Note: the PDK is modified. The flow below ran on IHP SG13G2 with a modified .lib file, in which the cells' delays, pin capacitances and power were randomly rescaled. The results are therefore not those of the original IHP SG13G2. The other PDK files (.lef, .gds, wire RC) are unchanged.

`config.mk`:
```
export PLATFORM = ihp-sg13g2
export DESIGN_NAME = rr_stream_arbiter
export DESIGN_NICKNAME = d
export VERILOG_FILES = /design/src/rtl/arb_pkg.sv /design/src/rtl/rr_grant.sv /design/src/rtl/rr_stream_arbiter.sv
export SDC_FILE = /design/constraint.sdc
export NUM_CORES = 1
export LEC_CHECK = 0
export ABC_CLOCK_PERIOD_IN_PS = 3900
export BUFFER_PORTS_ARGS = -buffer_cell sg13g2_buf_2
export CAP_MARGIN = 20
export CORE_MARGIN = 24
export CORE_UTILIZATION = 49
export DETAILED_ROUTE_END_ITERATION = 8
export LIB_FILES = /design/modified/sg13g2_stdcell_typ_1p20V_25C.lib
export PLACE_DENSITY_LB_ADDON = 0.2
export RECOVER_POWER = 100
export SYNTH_ARGS = -nofsm -noshare
export SYNTH_HDL_FRONTEND = slang
export SYNTH_HIERARCHICAL = 1
export SYNTH_SLANG_ARGS = --single-unit
```
`constraint.sdc`:
```
create_clock -name clk -period 3.9 [get_ports clk]
set_input_delay 0.195 -clock clk [delete_from_list [all_inputs] [get_ports clk]]
set_output_delay 0.195 -clock clk [all_outputs]
set_load 0.02 [all_outputs]
```
`src/rtl/arb_pkg.sv`:
```
// Shared arbitration types and helpers: lock state enum and the rotated
// priority search used by round-robin arbiters of up to MAX_IN requesters.
package arb_pkg;

    localparam int MAX_IN    = 16;
    localparam int MAX_SEL_W = 4;
    localparam int IDX_W     = MAX_SEL_W + 1;

    typedef enum logic {
        LOCK_UNLOCKED = 1'b0,
        LOCK_LOCKED   = 1'b1
    } lock_state_e;

    // First set bit of mask scanning ptr, ptr+1, ... modulo n; ptr if mask is empty.
    function automatic logic [MAX_SEL_W-1:0] rr_next(
        input logic [MAX_SEL_W-1:0] ptr,
        input logic [MAX_IN-1:0]    mask,
        input logic [IDX_W-1:0]     n
    );
        logic [MAX_SEL_W-1:0] res;
        logic                 found;
        logic [IDX_W-1:0]     idx;
        res   = ptr;
        found = 1'b0;
        for (int k = 0; k < MAX_IN; k++) begin
            idx = {1'b0, ptr} + IDX_W'(k);
            if (idx >= n) begin
                idx = idx - n;
            end else begin
                idx = idx;
            end
            if ((IDX_W'(k) < n) && !found && mask[idx[MAX_SEL_W-1:0]]) begin
                res   = idx[MAX_SEL_W-1:0];
                found = 1'b1;
            end else begin
                found = found;
            end
        end
        return res;
    endfunction

endpackage

```
`src/rtl/rr_grant.sv`:
```
// Combinational rotated-priority encoder: picks the first active request at
// or after i_ptr, wrapping modulo NUM_IN.
module rr_grant
    import arb_pkg::*;
#(
    parameter  int NUM_IN = 4,
    localparam int SEL_W  = $clog2(NUM_IN)
) (
    input  logic [NUM_IN-1:0] i_req,
    input  logic [SEL_W-1:0]  i_ptr,
    output logic [SEL_W-1:0]  o_grant,
    output logic              o_any
);

    logic [MAX_IN-1:0]    w_mask;
    logic [MAX_SEL_W-1:0] w_ptr;
    logic [MAX_SEL_W-1:0] w_res;

    // Widen request vector and pointer to the helper's fixed operand size.
    always_comb begin
        w_mask               = '0;
        w_mask[NUM_IN-1:0]   = i_req;
        w_ptr                = '0;
        w_ptr[SEL_W-1:0]     = i_ptr;
    end

    assign w_res   = rr_next(w_ptr, w_mask, IDX_W'(NUM_IN));
    assign o_grant = SEL_W'(w_res);
    assign o_any   = |i_req;

endmodule

```
`src/rtl/rr_stream_arbiter.sv`:
```
// N-input round-robin stream arbiter with a single registered output stage.
// Optional packet locking (hold grant until in_last) via RR_PACKET_LOCK_EN.
module rr_stream_arbiter
    import arb_pkg::*;
#(
    parameter  int NUM_IN = 4,
    parameter  int width  = 32,
    localparam int SEL_W  = $clog2(NUM_IN)
) (
    input  logic                    clk,
    input  logic                    rst_n,
    input  logic [NUM_IN-1:0]       in_valid,
    input  logic [NUM_IN*width-1:0] in_data,
    input  logic [NUM_IN-1:0]       in_last,
    output logic [NUM_IN-1:0]       in_ready,
    output logic                    out_valid,
    output logic [width-1:0]        out_data,
    output logic                    out_last,
    output logic [SEL_W-1:0]        out_sel,
    input  logic                    out_ready
);

    logic               r_out_valid;
    logic [width-1:0]   r_out_data;
    logic               r_out_last;
    logic [SEL_W-1:0]   r_out_sel;
    logic [SEL_W-1:0]   r_ptr;

    logic [SEL_W-1:0]   w_rr_grant;
    logic               w_rr_any;
    logic [SEL_W-1:0]   w_grant;
    logic               w_any;
    logic               w_load_en;
    logic               w_accept;
    logic [SEL_W-1:0]   w_ptr_inc;
    logic [NUM_IN-1:0]  w_in_ready;
    logic [width-1:0]   w_win_data;
    logic               w_win_last;

`ifdef RR_PACKET_LOCK_EN
    lock_state_e        r_lock_state;
    logic [SEL_W-1:0]   r_lock_idx;
`endif

    rr_grant #(
        .NUM_IN (NUM_IN)
    ) u_rr_grant (
        .i_req   (in_valid),
        .i_ptr   (r_ptr),
        .o_grant (w_rr_grant),
        .o_any   (w_rr_any)
    );

    // Effective grant: locked index overrides the round-robin choice.
    always_comb begin
        w_grant = w_rr_grant;
        w_any   = w_rr_any;
`ifdef RR_PACKET_LOCK_EN
        if (r_lock_state == LOCK_LOCKED) begin
            w_grant = r_lock_idx;
            w_any   = in_valid[r_lock_idx];
        end else begin
            w_grant = w_rr_grant;
            w_any   = w_rr_any;
        end
`endif
    end

    assign w_load_en  = !r_out_valid || out_ready;
    assign w_accept   = rst_n && w_load_en && w_any;
    assign w_win_data = in_data[int'(w_grant)*width +: width];
    assign w_win_last = in_last[w_grant];

    // One-hot accept toward the winner; nothing while stalled or in reset.
    always_comb begin
        w_in_ready = '0;
        if (w_accept) begin
            w_in_ready[w_grant] = 1'b1;
        end else begin
            w_in_ready = '0;
        end
    end

    // Successor of the winner with explicit wrap for non-power-of-2 NUM_IN.
    always_comb begin
        w_ptr_inc = '0;
        if (w_grant == SEL_W'(NUM_IN - 1)) begin
            w_ptr_inc = '0;
        end else begin
            w_ptr_inc = w_grant + SEL_W'(1);
        end
    end

    // Output stage: load on accept, drop valid on drain, hold on stall.
    always_ff @(posedge clk) begin
        if (!rst_n) begin
            r_out_valid <= 1'b0;
            r_out_data  <= '0;
            r_out_last  <= 1'b0;
            r_out_sel   <= '0;
        end else if (w_accept) begin
            r_out_valid <= 1'b1;
            r_out_data  <= w_win_data;
            r_out_last  <= w_win_last;
            r_out_sel   <= w_grant;
        end else if (w_load_en) begin
            r_out_valid <= 1'b0;
        end else begin
            r_out_valid <= r_out_valid;
        end
    end

    // Round-robin pointer; with locking it only moves at packet boundaries.
    always_ff @(posedge clk) begin
        if (!rst_n) begin
            r_ptr <= '0;
        end else if (w_accept) begin
`ifdef RR_PACKET_LOCK_EN
            if (w_win_last) begin
                r_ptr <= w_ptr_inc;
            end else begin
                r_ptr <= r_ptr;
            end
`else
            r_ptr <= w_ptr_inc;
`endif
        end else begin
            r_ptr <= r_ptr;
        end
    end

`ifdef RR_PACKET_LOCK_EN
    // Lock tracking: a non-last beat pins the grant until that index sends last.
    always_ff @(posedge clk) begin
        if (!rst_n) begin
            r_lock_state <= LOCK_UNLOCKED;
            r_lock_idx   <= '0;
        end else if (w_accept) begin
            if (w_win_last) begin
                r_lock_state <= LOCK_UNLOCKED;
                r_lock_idx   <= r_lock_idx;
            end else begin
                r_lock_state <= LOCK_LOCKED;
                r_lock_idx   <= w_grant;
            end
        end else begin
            r_lock_state <= r_lock_state;
            r_lock_idx   <= r_lock_idx;
        end
    end
`endif

    assign in_ready  = w_in_ready;
    assign out_valid = r_out_valid;
    assign out_data  = r_out_data;
    assign out_last  = r_out_last;
    assign out_sel   = r_out_sel;

endmodule

```
`ihp-sg13g2_excerpts/config.mk`:
```
# Excerpt of ihp-sg13g2/config.mk
# The design's config.mk overrides what is set with ?=.
export DONT_USE_CELLS += \
sg13g2_lgcp_1 \
sg13g2_sighold \
sg13g2_slgcp_1 \
sg13g2_dfrbp_2
export MIN_ROUTING_LAYER    ?= Metal2
export MAX_ROUTING_LAYER    ?= Metal5
```
`ihp-sg13g2_excerpts/tech.lef`:
```
# Excerpt of ihp-sg13g2/lef/sg13g2_tech.lef
LAYER Metal1
  TYPE ROUTING ;
  DIRECTION HORIZONTAL ;
  PITCH 0.42 ;
  WIDTH 0.16 ;
END Metal1
LAYER Metal2
  TYPE ROUTING ;
  DIRECTION VERTICAL ;
  PITCH 0.48 ;
  WIDTH 0.20 ;
END Metal2
LAYER Metal3
  TYPE ROUTING ;
  DIRECTION HORIZONTAL ;
  PITCH 0.42 ;
  WIDTH 0.20 ;
END Metal3
LAYER Metal4
  TYPE ROUTING ;
  DIRECTION VERTICAL ;
  PITCH 0.48 ;
  WIDTH 0.20 ;
END Metal4
LAYER Metal5
  TYPE ROUTING ;
  DIRECTION HORIZONTAL ;
  PITCH 0.42 ;
  WIDTH 0.20 ;
END Metal5
# Excerpt of ihp-sg13g2/lef/sg13g2_stdcell.lef
SITE CoreSite
  CLASS CORE ;
  SIZE 0.48 BY 3.78 ;
END CoreSite
```
`ihp-sg13g2_excerpts/setRC.tcl`:
```
# Excerpt of ihp-sg13g2/setRC.tcl
# kohm/um and pF/um, for estimates until the routed wires are extracted.
set_layer_rc -layer Metal2 -resistance 2.53519E-03 -capacitance 1.69121E-04
set_layer_rc -layer Metal3 -resistance 1.54329E-03 -capacitance 1.82832E-04
set_layer_rc -layer Metal4 -resistance 6.31424E-04 -capacitance 1.66454E-04
set_layer_rc -layer Metal5 -resistance 6.84051E-04 -capacitance 8.57431E-05
set_wire_rc -signal -resistance 2.07259E-03 -capacitance 1.73072E-04
set_wire_rc -clock -resistance 2.48603E-03 -capacitance 1.44812E-04
```
`ihp-sg13g2_excerpts/modified/cells.lib`:
```
/* Modified .lib (not the original IHP SG13G2 values) */
/* An excerpt, not the whole library; the values are the modified ones that the flow read. Cells:
   for some kinds of gate, the type with the most total area after synthesis of the first run. It
   also covers part of the worst setup path after synthesis of the first run. Delay tables are given
   for some arcs of that path, cut to the rows and columns near its slews and loads. Where several
   tables fit an arc's edges, the slowest sets its delay; tables that set no delay on this path are
   left out. The other tables are samples, cut to their first index points. Everything else is left
   out. */
/* /design/modified/sg13g2_stdcell_typ_1p20V_25C.lib (modified) */
library (sg13g2_stdcell_typ_1p20V_25C) {
  delay_model : table_lookup;
  capacitive_load_unit (1,pf);
  leakage_power_unit : "1pW";
  time_unit : "1ns";
  voltage_unit : "1V";
  nom_voltage : 1.2;
  power_lut_template (POWER_7x7ds1) {
    variable_1 : input_transition_time;
    variable_2 : total_output_net_capacitance;
  }
  lu_table_template (TIMING_DELAY_7x7ds1) {
    variable_1 : input_net_transition;
    variable_2 : total_output_net_capacitance;
  }
  power_lut_template (passive_POWER_7x1ds1) {
    variable_1 : input_transition_time;
  }
  cell (sg13g2_a21oi_1) {
    area : 9.072;
    cell_leakage_power : 141.951;
    pin (Y) {
      direction : "output";
      function : "!((A1*A2)+B1)";
      max_capacitance : 0.3;
    }
    pin (A1) {
      direction : "input";
      capacitance : 0.00437018;
      rise_capacitance : 0.00432958;
      fall_capacitance : 0.00441078;
    }
    pin (A2) {
      direction : "input";
      capacitance : 0.00442176;
      rise_capacitance : 0.00448894;
      fall_capacitance : 0.00435458;
    }
    pin (B1) {
      direction : "input";
      capacitance : 0.00417352;
      rise_capacitance : 0.00427576;
      fall_capacitance : 0.0040713;
    }
  }
  cell (sg13g2_a22oi_1) {
    area : 10.8486;
    pin (Y) {
      direction : "output";
      function : "!((A1*A2)+(B1*B2))";
      max_capacitance : 0.3;
      timing () {
        related_pin : "B1";
        timing_sense : negative_unate;
        timing_type : combinational;
        when : "(A1 * !A2)";
        cell_fall (TIMING_DELAY_7x7ds1) {
          index_1 ("0.0966, 0.174");
          index_2 ("0.001, 0.0234");
          values ( \
            "0.0501069, 0.130727", \
            "0.0621772, 0.155044" \
          );
        }
      }
    }
    pin (A1) {
      direction : "input";
      capacitance : 0.00450023;
      rise_capacitance : 0.00446683;
      fall_capacitance : 0.00453364;
    }
    pin (A2) {
      direction : "input";
      capacitance : 0.00448875;
      rise_capacitance : 0.00456324;
      fall_capacitance : 0.00441428;
    }
    pin (B1) {
      direction : "input";
      capacitance : 0.00440491;
      rise_capacitance : 0.00460382;
      fall_capacitance : 0.00420601;
    }
    pin (B2) {
      direction : "input";
      capacitance : 0.00437232;
      rise_capacitance : 0.00446425;
      fall_capacitance : 0.0042804;
    }
  }
  cell (sg13g2_and2_1) {
    area : 9.072;
    cell_leakage_power : 114.216;
    pin (X) {
      direction : "output";
      function : "(A*B)";
      max_capacitance : 0.3;
      timing () {
        related_pin : "A";
        timing_sense : positive_unate;
        timing_type : combinational;
        cell_rise (TIMING_DELAY_7x7ds1) {
          index_1 ("0.0186, 0.0966, 0.174");
          index_2 ("0.001, 0.0234");
          values ( \
            "0.0735902, 0.149941", \
            "0.109321, 0.186752", \
            "0.132768, 0.211116" \
          );
        }
      }
    }
    pin (A) {
      direction : "input";
      capacitance : 0.00274596;
      rise_capacitance : 0.00274792;
      fall_capacitance : 0.002744;
    }
    pin (B) {
      direction : "input";
      capacitance : 0.00273901;
      rise_capacitance : 0.00279666;
      fall_capacitance : 0.00268136;
    }
  }
  cell (sg13g2_buf_2) {
    area : 9.072;
    pin (X) {
      direction : "output";
      function : "A";
      max_capacitance : 0.6;
      timing () {
        related_pin : "A";
        timing_sense : positive_unate;
        timing_type : combinational;
        cell_fall (TIMING_DELAY_7x7ds1) {
          index_1 ("0.0186, 0.0966");
          index_2 ("0.0468, 0.078, 0.1296");
          values ( \
            "0.139728, 0.179785, 0.245311", \
            "0.18257, 0.222724, 0.28821" \
          );
        }
      }
    }
    pin (A) {
      direction : "input";
      capacitance : 0.00277642;
      rise_capacitance : 0.00282278;
      fall_capacitance : 0.00273005;
    }
  }
  cell (sg13g2_buf_4) {
    area : 14.5152;
    pin (X) {
      direction : "output";
      function : "A";
      max_capacitance : 1.2;
      timing () {
        related_pin : "A";
        timing_sense : positive_unate;
        timing_type : combinational;
        cell_fall (TIMING_DELAY_7x7ds1) {
          index_1 ("0.0186, 0.0966, 0.174");
          index_2 ("0.001, 0.0936");
          values ( \
            "0.0711868, 0.144376", \
            "0.113823, 0.188163", \
            "0.141958, 0.218676" \
          );
        }
      }
    }
    pin (A) {
      direction : "input";
      capacitance : 0.00392428;
      rise_capacitance : 0.00409075;
      fall_capacitance : 0.00375782;
    }
  }
  cell (sg13g2_buf_8) {
    area : 23.5872;
    cell_leakage_power : 1108.3;
    pin (X) {
      direction : "output";
      function : "A";
      max_capacitance : 2.4;
    }
    pin (A) {
      direction : "input";
      capacitance : 0.00907973;
      rise_capacitance : 0.00923138;
      fall_capacitance : 0.00892808;
    }
  }
  cell (sg13g2_dfrbpq_1) {
    area : 48.9888;
    cell_leakage_power : 898.508;
    pin (Q) {
      direction : "output";
      function : "IQ";
      max_capacitance : 0.3;
      timing () {
        related_pin : "CLK";
        timing_sense : non_unate;
        timing_type : rising_edge;
        cell_rise (TIMING_DELAY_7x7ds1) {
          index_1 ("0.0186, 0.0966");
          index_2 ("0.001, 0.0234, 0.039");
          values ( \
            "0.118797, 0.168383, 0.201303", \
            "0.147351, 0.197374, 0.230382" \
          );
        }
      }
    }
    pin (CLK) {
      direction : "input";
      capacitance : 0.00279738;
      rise_capacitance : 0.00299904;
      fall_capacitance : 0.0025621;
      internal_power () {
        rise_power (passive_POWER_7x1ds1) {
          index_1 ("0.0186, 0.0966, 0.174");
          values ( \
            "0.00961072, 0.00927463, 0.0092976" \
          );
        }
      }
    }
    pin (D) {
      direction : "input";
      capacitance : 0.00143382;
      rise_capacitance : 0.00142363;
      fall_capacitance : 0.00144402;
    }
    pin (RESET_B) {
      direction : "input";
      capacitance : 0.00513753;
      rise_capacitance : 0.00514756;
      fall_capacitance : 0.00512916;
    }
    ff (IQ,IQN) {
      clear : "RESET_B'";
      clocked_on : "CLK";
      next_state : "D";
    }
  }
  cell (sg13g2_inv_1) {
    area : 5.4432;
    cell_leakage_power : 62.3732;
    pin (Y) {
      direction : "output";
      function : "!(A)";
      max_capacitance : 0.3;
      timing () {
        related_pin : "A";
        timing_sense : negative_unate;
        timing_type : combinational;
        cell_fall (TIMING_DELAY_7x7ds1) {
          index_1 ("0.0186, 0.0966, 0.174");
          index_2 ("0.001, 0.0234");
          values ( \
            "0.0234629, 0.0851349", \
            "0.0468274, 0.139063", \
            "0.05948, 0.179236" \
          );
        }
      }
    }
    pin (A) {
      direction : "input";
      capacitance : 0.00286745;
      rise_capacitance : 0.0029192;
      fall_capacitance : 0.00281571;
    }
  }
  cell (sg13g2_mux4_1) {
    area : 38.1024;
    cell_leakage_power : 730.011;
    pin (X) {
      direction : "output";
      function : "(A0*(!S0*!S1))+(A1*(S0*!S1))+(A2*(!S0*S1))+(A3*(S0*S1))";
      max_capacitance : 0.3;
      timing () {
        related_pin : "A0";
        timing_sense : positive_unate;
        timing_type : combinational;
        cell_rise (TIMING_DELAY_7x7ds1) {
          index_1 ("0.0186, 0.0966");
          index_2 ("0.001, 0.0234");
          values ( \
            "0.125119, 0.197629", \
            "0.155106, 0.227739" \
          );
        }
      }
      internal_power () {
        related_pin : "S1";
        rise_power (POWER_7x7ds1) {
          index_1 ("0.0186, 0.0966");
          index_2 ("0.001, 0.0234, 0.039");
          values ( \
            "0.00461061, 0.00479612, 0.00482445", \
            "0.00479252, 0.00501721, 0.00503196" \
          );
        }
      }
    }
    pin (A0) {
      direction : "input";
      capacitance : 0.00353365;
      rise_capacitance : 0.00358887;
      fall_capacitance : 0.00347843;
    }
    pin (A1) {
      direction : "input";
      capacitance : 0.00350487;
      rise_capacitance : 0.0035567;
      fall_capacitance : 0.00345305;
    }
    pin (A2) {
      direction : "input";
      capacitance : 0.00353193;
      rise_capacitance : 0.00358496;
      fall_capacitance : 0.00347891;
    }
    pin (A3) {
      direction : "input";
      capacitance : 0.00361037;
      rise_capacitance : 0.00366191;
      fall_capacitance : 0.00355882;
    }
    pin (S0) {
      direction : "input";
      capacitance : 0.010476;
      rise_capacitance : 0.0124849;
      fall_capacitance : 0.00846696;
    }
    pin (S1) {
      direction : "input";
      capacitance : 0.00637292;
      rise_capacitance : 0.00644309;
      fall_capacitance : 0.00630276;
    }
  }
  cell (sg13g2_nand3_1) {
    area : 9.072;
    cell_leakage_power : 91.544;
    pin (Y) {
      direction : "output";
      function : "!(A*B*C)";
      max_capacitance : 0.3;
      timing () {
        related_pin : "A";
        timing_sense : negative_unate;
        timing_type : combinational;
        cell_rise (TIMING_DELAY_7x7ds1) {
          index_1 ("0.0186, 0.0966");
          index_2 ("0.001, 0.0234, 0.039");
          values ( \
            "0.0194701, 0.0679343, 0.100796", \
            "0.0374636, 0.1006, 0.134518" \
          );
        }
      }
    }
    pin (A) {
      direction : "input";
      capacitance : 0.00426206;
      rise_capacitance : 0.0043153;
      fall_capacitance : 0.00420882;
    }
    pin (B) {
      direction : "input";
      capacitance : 0.00445405;
      rise_capacitance : 0.00461007;
      fall_capacitance : 0.00429802;
    }
    pin (C) {
      direction : "input";
      capacitance : 0.00440917;
      rise_capacitance : 0.00458837;
      fall_capacitance : 0.00422997;
    }
  }
  cell (sg13g2_nor3_1) {
    area : 9.072;
    cell_leakage_power : 92.2316;
    pin (Y) {
      direction : "output";
      function : "!(A+B+C)";
      max_capacitance : 0.3;
    }
    pin (A) {
      direction : "input";
      capacitance : 0.00463691;
      rise_capacitance : 0.004574;
      fall_capacitance : 0.0046998;
    }
    pin (B) {
      direction : "input";
      capacitance : 0.00465428;
      rise_capacitance : 0.00463948;
      fall_capacitance : 0.0046691;
    }
    pin (C) {
      direction : "input";
      capacitance : 0.00446409;
      rise_capacitance : 0.00458332;
      fall_capacitance : 0.00434486;
    }
  }
  cell (sg13g2_nor4_1) {
    area : 10.8864;
    pin (Y) {
      direction : "output";
      function : "!(A+B+C+D)";
      max_capacitance : 0.3;
      timing () {
        related_pin : "A";
        timing_sense : negative_unate;
        timing_type : combinational;
        cell_rise (TIMING_DELAY_7x7ds1) {
          index_1 ("0.0186, 0.0966, 0.174, 0.3294");
          index_2 ("0.001, 0.0234, 0.039");
          values ( \
            "0.136727, 0.45147, 0.667845", \
            "0.16657, 0.482234, 0.699156", \
            "0.186454, 0.505019, 0.72237", \
            "0.213604, 0.545346, 0.76339" \
          );
        }
      }
    }
    pin (A) {
      direction : "input";
      capacitance : 0.00459959;
      rise_capacitance : 0.0045467;
      fall_capacitance : 0.00465248;
    }
    pin (B) {
      direction : "input";
      capacitance : 0.00462462;
      rise_capacitance : 0.00461056;
      fall_capacitance : 0.00463866;
    }
    pin (C) {
      direction : "input";
      capacitance : 0.00457739;
      rise_capacitance : 0.0045987;
      fall_capacitance : 0.00455606;
    }
    pin (D) {
      direction : "input";
      capacitance : 0.00436219;
      rise_capacitance : 0.00450367;
      fall_capacitance : 0.00422072;
    }
  }
  cell (sg13g2_o21ai_1) {
    area : 9.072;
    cell_leakage_power : 127.906;
    pin (Y) {
      direction : "output";
      function : "!((A1+A2)*B1)";
      max_capacitance : 0.3;
      timing () {
        related_pin : "A1";
        timing_sense : negative_unate;
        timing_type : combinational;
        cell_rise (TIMING_DELAY_7x7ds1) {
          index_1 ("0.0186, 0.0966");
          index_2 ("0.001, 0.0234");
          values ( \
            "0.0755309, 0.252699", \
            "0.107744, 0.289316" \
          );
        }
      }
      internal_power () {
        related_pin : "B1";
        rise_power (POWER_7x7ds1) {
          index_1 ("0.0186, 0.0966");
          index_2 ("0.001, 0.0234");
          values ( \
            "0.00126008, 0.0016422", \
            "0.00114597, 0.00146658" \
          );
        }
      }
    }
    pin (A1) {
      direction : "input";
      capacitance : 0.00455159;
      rise_capacitance : 0.00467664;
      fall_capacitance : 0.00442654;
    }
    pin (A2) {
      direction : "input";
      capacitance : 0.00450981;
      rise_capacitance : 0.00476218;
      fall_capacitance : 0.00425744;
    }
    pin (B1) {
      direction : "input";
      capacitance : 0.004333;
      rise_capacitance : 0.00445449;
      fall_capacitance : 0.00421151;
    }
  }
  cell (sg13g2_or3_1) {
    area : 12.7008;
    cell_leakage_power : 157.281;
    pin (X) {
      direction : "output";
      function : "(A+B+C)";
      max_capacitance : 0.3;
      timing () {
        related_pin : "A";
        timing_sense : positive_unate;
        timing_type : combinational;
        cell_rise (TIMING_DELAY_7x7ds1) {
          index_1 ("0.0186, 0.0966");
          index_2 ("0.001, 0.0234, 0.039");
          values ( \
            "0.0593919, 0.121621, 0.161834", \
            "0.0970066, 0.159599, 0.199775" \
          );
        }
      }
    }
    pin (A) {
      direction : "input";
      capacitance : 0.00370975;
      rise_capacitance : 0.00372488;
      fall_capacitance : 0.00369463;
    }
    pin (B) {
      direction : "input";
      capacitance : 0.00361451;
      rise_capacitance : 0.00366706;
      fall_capacitance : 0.00356196;
    }
    pin (C) {
      direction : "input";
      capacitance : 0.0034364;
      rise_capacitance : 0.00357413;
      fall_capacitance : 0.0032987;
    }
  }
  cell (sg13g2_tiehi) {
    area : 7.2576;
    cell_leakage_power : 93.4864;
    pin (L_HI) {
      direction : "output";
      function : "1";
    }
  }
  cell (sg13g2_xor2_1) {
    area : 14.5152;
    cell_leakage_power : 266.136;
    pin (X) {
      direction : "output";
      function : "(A^B)";
      max_capacitance : 0.3;
      timing () {
        related_pin : "A";
        timing_sense : non_unate;
        timing_type : combinational;
        cell_rise (TIMING_DELAY_7x7ds1) {
          index_1 ("0.0186, 0.0966");
          index_2 ("0.001, 0.0234, 0.039");
          values ( \
            "0.035823, 0.116307, 0.17143", \
            "0.0532772, 0.136498, 0.1918" \
          );
        }
      }
    }
    pin (A) {
      direction : "input";
      capacitance : 0.00591763;
      rise_capacitance : 0.00598806;
      fall_capacitance : 0.00584719;
    }
    pin (B) {
      direction : "input";
      capacitance : 0.00528968;
      rise_capacitance : 0.00537327;
      fall_capacitance : 0.00520608;
    }
  }
}
```
# results with the modified .lib
**Cells and area after synthesis of the first run, for the excerpt's cell types**

Cells by type:

| library cell | number | total area (µm²) |
|---|---|---|
| dfrbpq_1 | 38 | 1861.6 |
| mux4_1 | 33 | 1257.4 |
| o21ai_1 | 39 | 353.8 |
| nand3_1 | 35 | 317.5 |
| buf_8 | 5 | 117.9 |
| buf_4 | 4 | 58.1 |
| buf_2 | 6 | 54.4 |
| a21oi_1 | 5 | 45.4 |
| nor3_1 | 4 | 36.3 |
| inv_1 | 6 | 32.7 |
| a22oi_1 | 2 | 21.7 |
| and2_1 | 2 | 18.1 |
| xor2_1 | 1 | 14.5 |
| or3_1 | 1 | 12.7 |
| nor4_1 | 1 | 10.9 |
| tiehi | 1 | 7.3 |
| other types (12) | 56 | 450.0 |
| total | 239 | 4670.2 |

**Cell delays on the worst setup path before layout of the first run**

No wires, ideal clock.

- Kind: input to output
- Arrival at the input port: 0.1950 ns

Arcs:

| library cell | pins | transitions | input transition (ns) | fanout | output load (pF) | cell delay (ns) |
|---|---|---|---|---|---|---|
| inv_1 | A->Y | rise->fall | 0.0000 | 3 | 0.0129 | 0.0468 |
| o21ai_1 | A1->Y | fall->rise | 0.0489 | 1 | 0.0046 | 0.1168 |
| a22oi_1 | B1->Y | rise->fall | 0.0972 | 3 | 0.0085 | 0.0772 |
| buf_4 | A->X | fall->fall | 0.0618 | 10 | 0.0612 | 0.1428 |
| buf_2 | A->X | fall->fall | 0.0694 | 10 | 0.0506 | 0.1725 |
| nor4_1 | A->Y | fall->rise | 0.1002 | 1 | 0.0200 | 0.4354 |

- Arrival time: 1.1865 ns
- Required time: 3.7050 ns
- Slack: 2.5185 ns

# results with the modified .lib
==> impl_metrics.tcl, run 1 <==
set metrics [dict create \
    outcome "complete, no violations" \
    slowest_delay_ns 0.43 \
    antenna_found_initial 0 \
    fill_cells 472 \
    clock.fmax_mhz 434 \
    hold_path.class "flop to flop" \
    grt_pass1_wl_um 20500 \
    io_buffers 178 \
    finClkSkew_ns 0.00597 \
    die_h_um 146 \
    arrival_ns 2.11 \
    rows 25 \
    r2r_slack_ns 1.85 \
    drtAntennaViolNets 0 \
    yosysWarningCount 4 \
    synthCells 239 \
    hold_path.startpoint "out_data[30]" \
    leakage_uw 0.316 \
    regArea_mm2 0.00186 \
    hold_viol 0 \
    power_uw 969 \
    initial_core_util 0.507 \
    area_delta_synth_final_pct 40.1 \
    clk_pin_slew_ns 0.05 \
    cp_cell_sequence "nor2b_1, o21ai_1, a221oi_1, buf_1, buf_1, nor4_1, buf_1" \
    ys_types 28 \
    numCtsBuffers 9 \
    crit_fanout 7 \
    critical_path_class "flop to primary output" \
    antenna_cells 0 \
    finish.net_count 611 \
    power.density_mw_per_mm2 148 \
    period_share 0.591 \
    vias_per_cell 5.44 \
    n_tap_cell 0 \
    gp_congestion 0.612 \
    rsz0062_at_grt "false" \
    cts_root_buf "buf_4" \
    die_x_um 146 \
    core_mm2 0.00921 \
    postCtsHoldBufs 0 \
    worst_pin_slew_ns 0.549 \
    drive_above_1_share 0.318 \
    setup_viol 0 \
    synth_area_mm2 0.00467 \
    cts_resized 0 \
    hold_depth 2 \
    irDropWorstVdd_mv 2.37 \
    tns_ns 0 \
    cts_setup_buffers 0 \
    min_period_ns 2.31 \
    drv_cap 0 \
    crit_path_end_kind "primary output" \
    utilization 0.711 \
    slowest_stage "a221oi_1" \
    cp.required_ns 3.70 \
    remaining_drc_errors 0 \
    r2r_end "out_data[17]" \
    reg2reg_from "r_ptr[0]" \
    grt_pass1_vias 2777 \
    seq_area_frac_synth 0.399 \
    cts_num_sinks 38 \
    fanout_violations 0 \
    worstSetupStartpointType "flop" \
    firstDrtPassIters 4 \
    cts_tree "built" \
    insertion_delay_ns 0.26 \
    grt_use_metal3 0.135 \
    clk_path_buf_depth 2 \
    drt-initial-drc-count 217 \
    ioPinCount 179 \
    crit_top_cell "buf_1" \
    r2r_cells 8 \
    slew_viol_final 0 \
    grt_overflow_total 0 \
    grt.busiest_layer "Metal2" \
    dp_hpwl_um 12500 \
    slew_headroom 0.781 \
    ys_seq_elements 38 \
    grt_max_degree 9 \
    multi_input_area_mm2 0.00247 \
    syn_area_per_cell_um2 19.5 \
    dieArea_mm2 0.0212 \
    grt.metal2_usage 0.230 \
    drt-wirelength-per-cell_um 30.0 \
    htreeDepth 3 \
    grtUsageTotal 0.0885 \
    routed_wl_um 14200 \
    hold_end "out_data[30]" \
    grt_util_metal4 0 \
    vias 2570 \
]
==> flip-flops by register name, indices dropped and copies added, names as in the netlist <==
| signal | cells |
|---|---|
| out_valid | 1 |
| out_sel | 2 |
| r_ptr | 2 |
| out_last | 1 |
| out_data | 32 |
==> cells in the mapped netlist, drive strengths merged <==
cell type | number | area (um^2)
o21ai | 39 | 354
a21oi | 5 | 45.4
and3 | 1 | 12.7
tiehi | 1 | 7.26
nor3 | 4 | 36.3
dfrbpq | 38 | 1860
nor2b | 3 | 34.5
nand2b | 3 | 27.2
and2 | 2 | 18.1
mux4 | 33 | 1260
or2 | 2 | 20.0
inv | 6 | 32.7
nor2 | 4 | 32.7
nor4 | 1 | 10.9
a22oi | 2 | 21.7
a221oi | 1 | 14.5
nand2 | 34 | 250
nand3 | 35 | 318
xor2 | 1 | 14.5
buf | 23 | 288
or3 | 1 | 12.7
==> routing by layer <==
metal / wire length, um / vias up
Metal3: 6120 / 39
Metal5: 0 / -
Metal1: - / 1382
Metal4: 175 / 0
Metal2: 7860 / 1149
==> metrics by stage <==
stage	hold slack [ns]	setup WS, ns	area [um^2]	cells
2_1_floorplan	0.252	2.52	4940	276
3_3_place_gp	0.234	1.86	6480	461
3_5_place_dp	0.237	1.78	6480	461
4_1_cts	0.244	1.60	6620	472
5_1_grt	0.244	1.39	6540	472
6_report	0.244	1.59	6540	472
==> final cells by class <==
type | instances | share of cell area
Multi-Input combinational cell | 171 | 0.378
Sequential cell | 38 | 0.284
Timing Repair Buffer | 208 | 0.269
Tie cell | 38 | 0.0421
Clock buffer | 9 | 0.0200
Inverter | 6 | 0.00499
Clock inverter | 2 | 0.00166
==> cells in the final DEF (no fill, tap or decap), types with 8 or more instances in the layout <==
master and count:
buf_1 70, buf_2 138, buf_4 9, dfrbpq_1 38
inv_1 8, mux4_1 33, nand2_1 33, nand3_1 35
o21ai_1 39, tiehi 38
==> kinds of logic after synthesis <==
logic type,after synthesis,synth area share
AO/OA/AOI/OAI,47,0.0932
XOR/XNOR,1,0.00311
buffers and inverters,29,0.0688
flip-flops,38,0.399
multiplexers,33,0.269
other,1,0.00155
AND/OR/NAND/NOR,90,0.166
==> worst max-delay path by stage <==
stage,start,end
finish,r_ptr[0],in_ready[0]
global route,r_ptr[0],in_ready[0]
CTS,r_ptr[0],in_ready[0]
detailed placement,in_valid[0],out_data[18]
global placement,in_valid[0],out_data[16]
floorplan,in_valid[0],in_ready[0]
==> power by group <==
part	switching [uW]	internal, uW
Clock	91.0	54.9
Sequential	19.6	515
Combinational	176	112
==> critical path: cells and delay by family, from the launching register on <==
family	cells	cell delay, ns
compound gates	2	0.52
buf+inv	3	0.84
flops	1	0.18
simple gates	2	0.31
No activity file was read; power rests on OpenSTA's default activity.
==> inputs of run 2 (changes only) <==
--- a/config.mk
+++ b/config.mk
@@ -5,11 +5,12 @@
 export SDC_FILE = /design/constraint.sdc
 export NUM_CORES = 1
 export LEC_CHECK = 0
-export ABC_CLOCK_PERIOD_IN_PS = 3900
+export ABC_AREA = 1
+export ABC_CLOCK_PERIOD_IN_PS = 2400
 export BUFFER_PORTS_ARGS = -buffer_cell sg13g2_buf_2
 export CAP_MARGIN = 20
 export CORE_MARGIN = 24
-export CORE_UTILIZATION = 49
+export CORE_UTILIZATION = 50
 export DETAILED_ROUTE_END_ITERATION = 8
 export LIB_FILES = /design/modified/sg13g2_stdcell_typ_1p20V_25C.lib
 export PLACE_DENSITY_LB_ADDON = 0.2
==> constraint.sdc (replaced) <==
create_clock -name clk -period 2.4 [get_ports clk]
set_input_delay 0.12 -clock clk [delete_from_list [all_inputs] [get_ports clk]]
set_output_delay 0.12 -clock clk [all_outputs]
set_load 0.02 [all_outputs]
# results with the modified .lib
==> run 2 against run 1 <==
  * Clock skew rose by 0.0010 ns
  * Global-route usage rose by 0.69 points
  * Wire length rose by 29%
  * Non-clock buffer count rose by 35
==> impl_metrics.tcl, run 2 <==
set metrics [dict create \
    synth_top_cell_area_share 0.295 \
    hold_path.class "primary input to flop" \
    cts_resized 0 \
    die_h_um 160 \
    finClkSkew_ns 0.00697 \
    period_share 0.892 \
    clk_pin_slew_ns 0.05 \
    crit_fanout 8 \
    synthMuxAreaShare 0 \
    synth.largest_area_cell "dfrbpq_1" \
    seq_area_frac_synth 0.295 \
    grt_overflow_total 0 \
    arrival_ns 2.02 \
    grt_util_metal4 0.00385 \
    io_buffers 178 \
    setup_viol 0 \
    yosys.area_share.simple 0.494 \
    die_x_um 160 \
    synthCells 551 \
    syn_area_per_cell_um2 11.5 \
    dp_hpwl_um 15700 \
    cts_root_buf "buf_4" \
    worst_pin_slew_ns 0.250 \
    numCtsBuffers 9 \
    grtUsageTotal 0.0954 \
    cts_tree "built" \
    n_tap_cell 0 \
    vias 4088 \
    insertion_delay_ns 0.27 \
    cts_num_sinks 38 \
    worstSetupStartpointType "flop" \
    tns_ns 0 \
    ioPinCount 179 \
    initial_core_util 0.513 \
    synth_compound_area_frac 0.00948 \
    final_common_cell "nand2_1" \
    synth_commonest_cells "nand2_1 (197), nand3_1 (173), inv_1 (75)" \
    gp_congestion 0.587 \
    synth_comb_area_leader "simple AND/OR/NAND/NOR gates" \
    firstDrtPassIters 4 \
    synth_xor_area_frac 0.00919 \
    ys_types 19 \
    min_period_ns 2.14 \
    outcome "complete, no violations" \
    largest_reg_flops 32 \
    rsz0062_at_grt "false" \
    htreeDepth 3 \
    slew_headroom 0.900 \
    fanout_violations 0 \
    crit_path_end_kind "primary output" \
    cts_setup_buffers 0 \
    remaining_drc_errors 0 \
    cp.required_ns 2.28 \
    final_cell_mix "nand2_1 (197), nand3_1 (173), buf_2 (141)" \
    hold_viol 0 \
    routed_wl_um 18200 \
    synth_flop_cell "dfrbpq_1" \
    antenna_cells 0 \
    grt_max_degree 9 \
    rows 29 \
    antenna_found_initial 0 \
    grt_pass1_wl_um 27900 \
    area_delta_synth_final_pct 26.6 \
    drtAntennaViolNets 0 \
    grt.busiest_layer "Metal2" \
    ys_seq_elements 38 \
    slew_viol_final 0 \
    core_mm2 0.0123 \
    postCtsHoldBufs 0 \
    yosys-top-cells-area "dfrbpq_1 (29%), nand3_1 (25%), nand2_1 (23%), buf_8 (7.1%), inv_1 (6.5%)" \
    grt.metal2_usage 0.245 \
    clk_path_buf_depth 2 \
    clock.fmax_mhz 467 \
    dieArea_mm2 0.0257 \
    vias_per_cell 5.11 \
    yosysMostFrequentCell "nand2_1" \
    critical_path_class "flop to primary output" \
    drv_cap 0 \
    grt_pass1_vias 4242 \
    grt_use_metal3 0.145 \
    drt-wirelength-per-cell_um 22.7 \
    synth_area_mm2 0.00632 \
    yosysWarningCount 4 \
    drt-initial-drc-count 341 \
    finish.net_count 939 \
    drive_above_1_share 0.199 \
]
run 2: cells by family after synthesis:
| kind of cell | after synthesis |
|---|---|
| flip-flops | 38 |
| buffers and inverters | 121 |
| other | 1 |
| XOR/XNOR | 4 |
| AND/OR/NAND/NOR | 381 |
| AO/OA/AOI/OAI | 6 |
run 2: worst max-delay path: stages, from the launching register on:
cell      delay (ns)
dfrbpq_1        0.15
buf_2           0.18
inv_8           0.07
nand2_1         0.07
nand3_1         0.09
nand2_1         0.06
nand4_1         0.15
nand2_1         0.06
xnor2_1         0.17
buf_1           0.25
buf_2           0.22
nand3_1         0.10
inv_1           0.06
buf_2           0.12
run 2: worst paths after layout:
path | cells past startpoint | slack, ns | startpoint | to
setup / recovery | 13 | 0.26 | r_ptr[0] | in_ready[3]
hold / removal | 4 | 0.08 | out_ready | out_valid
setup reg to reg | 17 | 0.36 | r_ptr[0] | out_data[8]
hold reg to reg | 2 | 0.23 | out_data[25] | out_data[25]
run 2: metrics by stage:
stage          cells  utilization  setup slack, ns  cell area, um^2  hold WS [ns]
2_1_floorplan    588            -             1.02             6580         0.251
3_3_place_gp     789        0.644            0.491             7930         0.221
3_5_place_dp     789        0.644            0.353             7930         0.223
4_1_cts          800        0.655           0.0478             8070        0.0595
5_1_grt          800        0.649           0.0561             7990        0.0668
6_report         800        0.649            0.259             7990        0.0753
run 2: metal layers:
layer	part of all wire	up-vias	wire length [um]
Metal1	-	2215	-
Metal2	0.52	1746	9500
Metal3	0.43	127	7760
Metal4	0.051	0	928
Metal5	0	-	0
run 2: final cells by class:
type | instances | area, um^2
timing repair buffer | 243 | 2020
sequential | 38 | 1860
fill | 788 | 4320
clock buffer | 9 | 131
inverter | 79 | 461
clock inverter | 2 | 10.9
multi-input combinational | 391 | 3240
tie | 38 | 276
Power of run 2 is left out: the tool's default activity adds up to more than one toggle a clock period on the data nets, which glitch-free logic cannot reach.
==> inputs of run 3 (changes only) <==
--- a/config.mk
+++ b/config.mk
@@ -9,12 +9,15 @@
 export ABC_CLOCK_PERIOD_IN_PS = 2400
 export BUFFER_PORTS_ARGS = -buffer_cell sg13g2_buf_2
 export CAP_MARGIN = 20
+export CELL_PAD_IN_SITES_DETAIL_PLACEMENT = 1
+export CELL_PAD_IN_SITES_GLOBAL_PLACEMENT = 2
 export CORE_MARGIN = 24
-export CORE_UTILIZATION = 50
+export CORE_UTILIZATION = 27
 export DETAILED_ROUTE_END_ITERATION = 8
 export LIB_FILES = /design/modified/sg13g2_stdcell_typ_1p20V_25C.lib
 export PLACE_DENSITY_LB_ADDON = 0.2
 export RECOVER_POWER = 100
+export REMOVE_ABC_BUFFERS = 1
 export SYNTH_ARGS = -nofsm -noshare
 export SYNTH_HDL_FRONTEND = slang
 export SYNTH_HIERARCHICAL = 1
# results with the modified .lib
==> run 3 against run 2 <==
  * Fmax decreased by 1.1%
  * Non-clock buffer count up 2
  * Sequential share of layout area is 0.39 points lower
  * Utilization decreased by 29 points
  * Cell area grew 1.7%
  * Largest cell class unchanged
  * Highest routed layer unchanged
==> impl_metrics.tcl, run 3 (synthesis results as in run 2) <==
set metrics [dict create \
    outcome "complete, no violations" \
    final_common_cell "nand2_1" \
    clock.fmax_mhz 462 \
    clk_pin_slew_ns 0.03 \
    n_tap_cell 0 \
    critical_path_class "flop to primary output" \
    firstDrtPassIters 4 \
    hold_depth 4 \
    hold_path.startpoint "out_ready" \
    io_buffers 178 \
    worst_pin_slew_ns 0.308 \
    insertion_delay_ns 0.20 \
    vias 3960 \
    slowest_stage "buf_1" \
    grt_pass1_vias 4498 \
    cp.required_ns 2.28 \
    die_h_um 201 \
    numCtsBuffers 9 \
    slew_viol_final 0 \
    drt-wirelength-per-cell_um 25.6 \
    vias_per_cell 4.94 \
    arrival_ns 2.04 \
    cts_root_buf "buf_8" \
    min_period_ns 2.16 \
    grt_overflow_total 0 \
    clk_path_buf_depth 2 \
    cts_setup_buffers 0 \
    drt-initial-drc-count 90 \
    worstSetupStartpointType "flop" \
    rows 39 \
    antenna_found_initial 0 \
    rsz0062_at_grt "false" \
    whs_ns 0.143 \
    cts_tree "built" \
    cts_num_sinks 38 \
    fill_cells 1854 \
    hold_end "out_valid" \
    cts_resized 0 \
    largest_reg_flops 32 \
    die_x_um 201 \
    crit_fanout 8 \
    cp_cell_sequence "buf_1, inv_8, nand2_2, nand2_1, nand2_1, nand2_1, inv_1, nand4_1, nand2_1, xnor2_1, buf_8, inv_4, buf_8, buf_1, nand3_1, inv_1, buf_2" \
    ioPinCount 179 \
    dp_slack_ns 0.232 \
    hold_path.class "primary input to flop" \
    crit_path_end_kind "primary output" \
    reg2reg_from "r_ptr[0]" \
    dp_hpwl_um 18000 \
    grt_max_degree 9 \
    r2r_end "out_data[18]" \
    postCtsHoldBufs 0 \
    remaining_drc_errors 0 \
    initial_core_util 0.281 \
    htreeDepth 3 \
    drv_cap 0 \
    slew_headroom 0.877 \
    dieArea_mm2 0.0404 \
    setup_viol 0 \
    area_delta_synth_final_pct 28.8 \
    drive_above_1_share 0.201 \
    period_share 0.902 \
    slowest_delay_ns 0.27 \
    fanout_violations 0 \
    final_cell_mix "nand2_1 (197), nand3_1 (173), buf_2 (139)" \
    drtAntennaViolNets 0 \
    gp_congestion 0.576 \
    r2r_slack_ns 0.27 \
    routed_wl_um 20500 \
    antenna_cells 0 \
    finClkSkew_ns 0.00322 \
    r2r_cells 19 \
    hold_viol 0 \
    utilization 0.361 \
    core_mm2 0.0225 \
    grt_pass1_wl_um 30800 \
    finish.net_count 941 \
    grtUsageTotal 0.0681 \
    setup_ws_ns 0.236 \
    crit_top_cell "nand2_1" \
]
## run 3: worst max-delay path by stage
| stage | cells past startpoint | startpoint | to | slack [ns] |
|---|---|---|---|---|
| floorplan | 13 | r_ptr[0] | in_ready[2] | -0.74 |
| global placement | 19 | r_ptr[0] | out_data[11] | 0.38 |
| detailed placement | 18 | r_ptr[0] | out_data[13] | 0.23 |
| CTS | 16 | r_ptr[0] | in_ready[0] | 0.03 |
| global route | 19 | r_ptr[0] | out_data[23] | 0.03 |
| finish | 17 | r_ptr[0] | in_ready[0] | 0.24 |
## run 3: metal layers
metal	up-vias	global-route usage	part of all wire	wire length, um
Metal1	2230	-	-	-
Metal3	26	0.118	0.48	9840
Metal4	0	0	0.0033	68
Metal5	-	0	0	0
Metal2	1704	0.159	0.52	10600
## run 3: cell type report
class | instances | area (um^2) | share of cell area
Tie cell | 38 | 276 | 0.0339
Multi-Input combinational cell | 391 | 3240 | 0.398
Timing Repair Buffer | 245 | 2070 | 0.255
Clock buffer | 9 | 212 | 0.0261
Clock inverter | 2 | 10.9 | 0.00134
Sequential cell | 38 | 1860 | 0.229
Inverter | 79 | 466 | 0.0573
## run 3: through the flow
stage,area [um^2],setup TNS (ns),instances
5_1_grt,8130,0,802
3_3_place_gp,7970,0,789
6_report,8130,0,802
3_5_place_dp,7970,0,789
4_1_cts,8190,0,800
2_1_floorplan,5840,-27.29,546
## run 3: critical path: cells and delay by family (launching register included)
family                 cells  cell delay (ns)
XOR/XNOR                   1             0.06
buffers and inverters      9             1.12
flip-flops                 1             0.14
AND/OR/NAND/NOR            7             0.51
Power of run 3 is left out for the same reason.
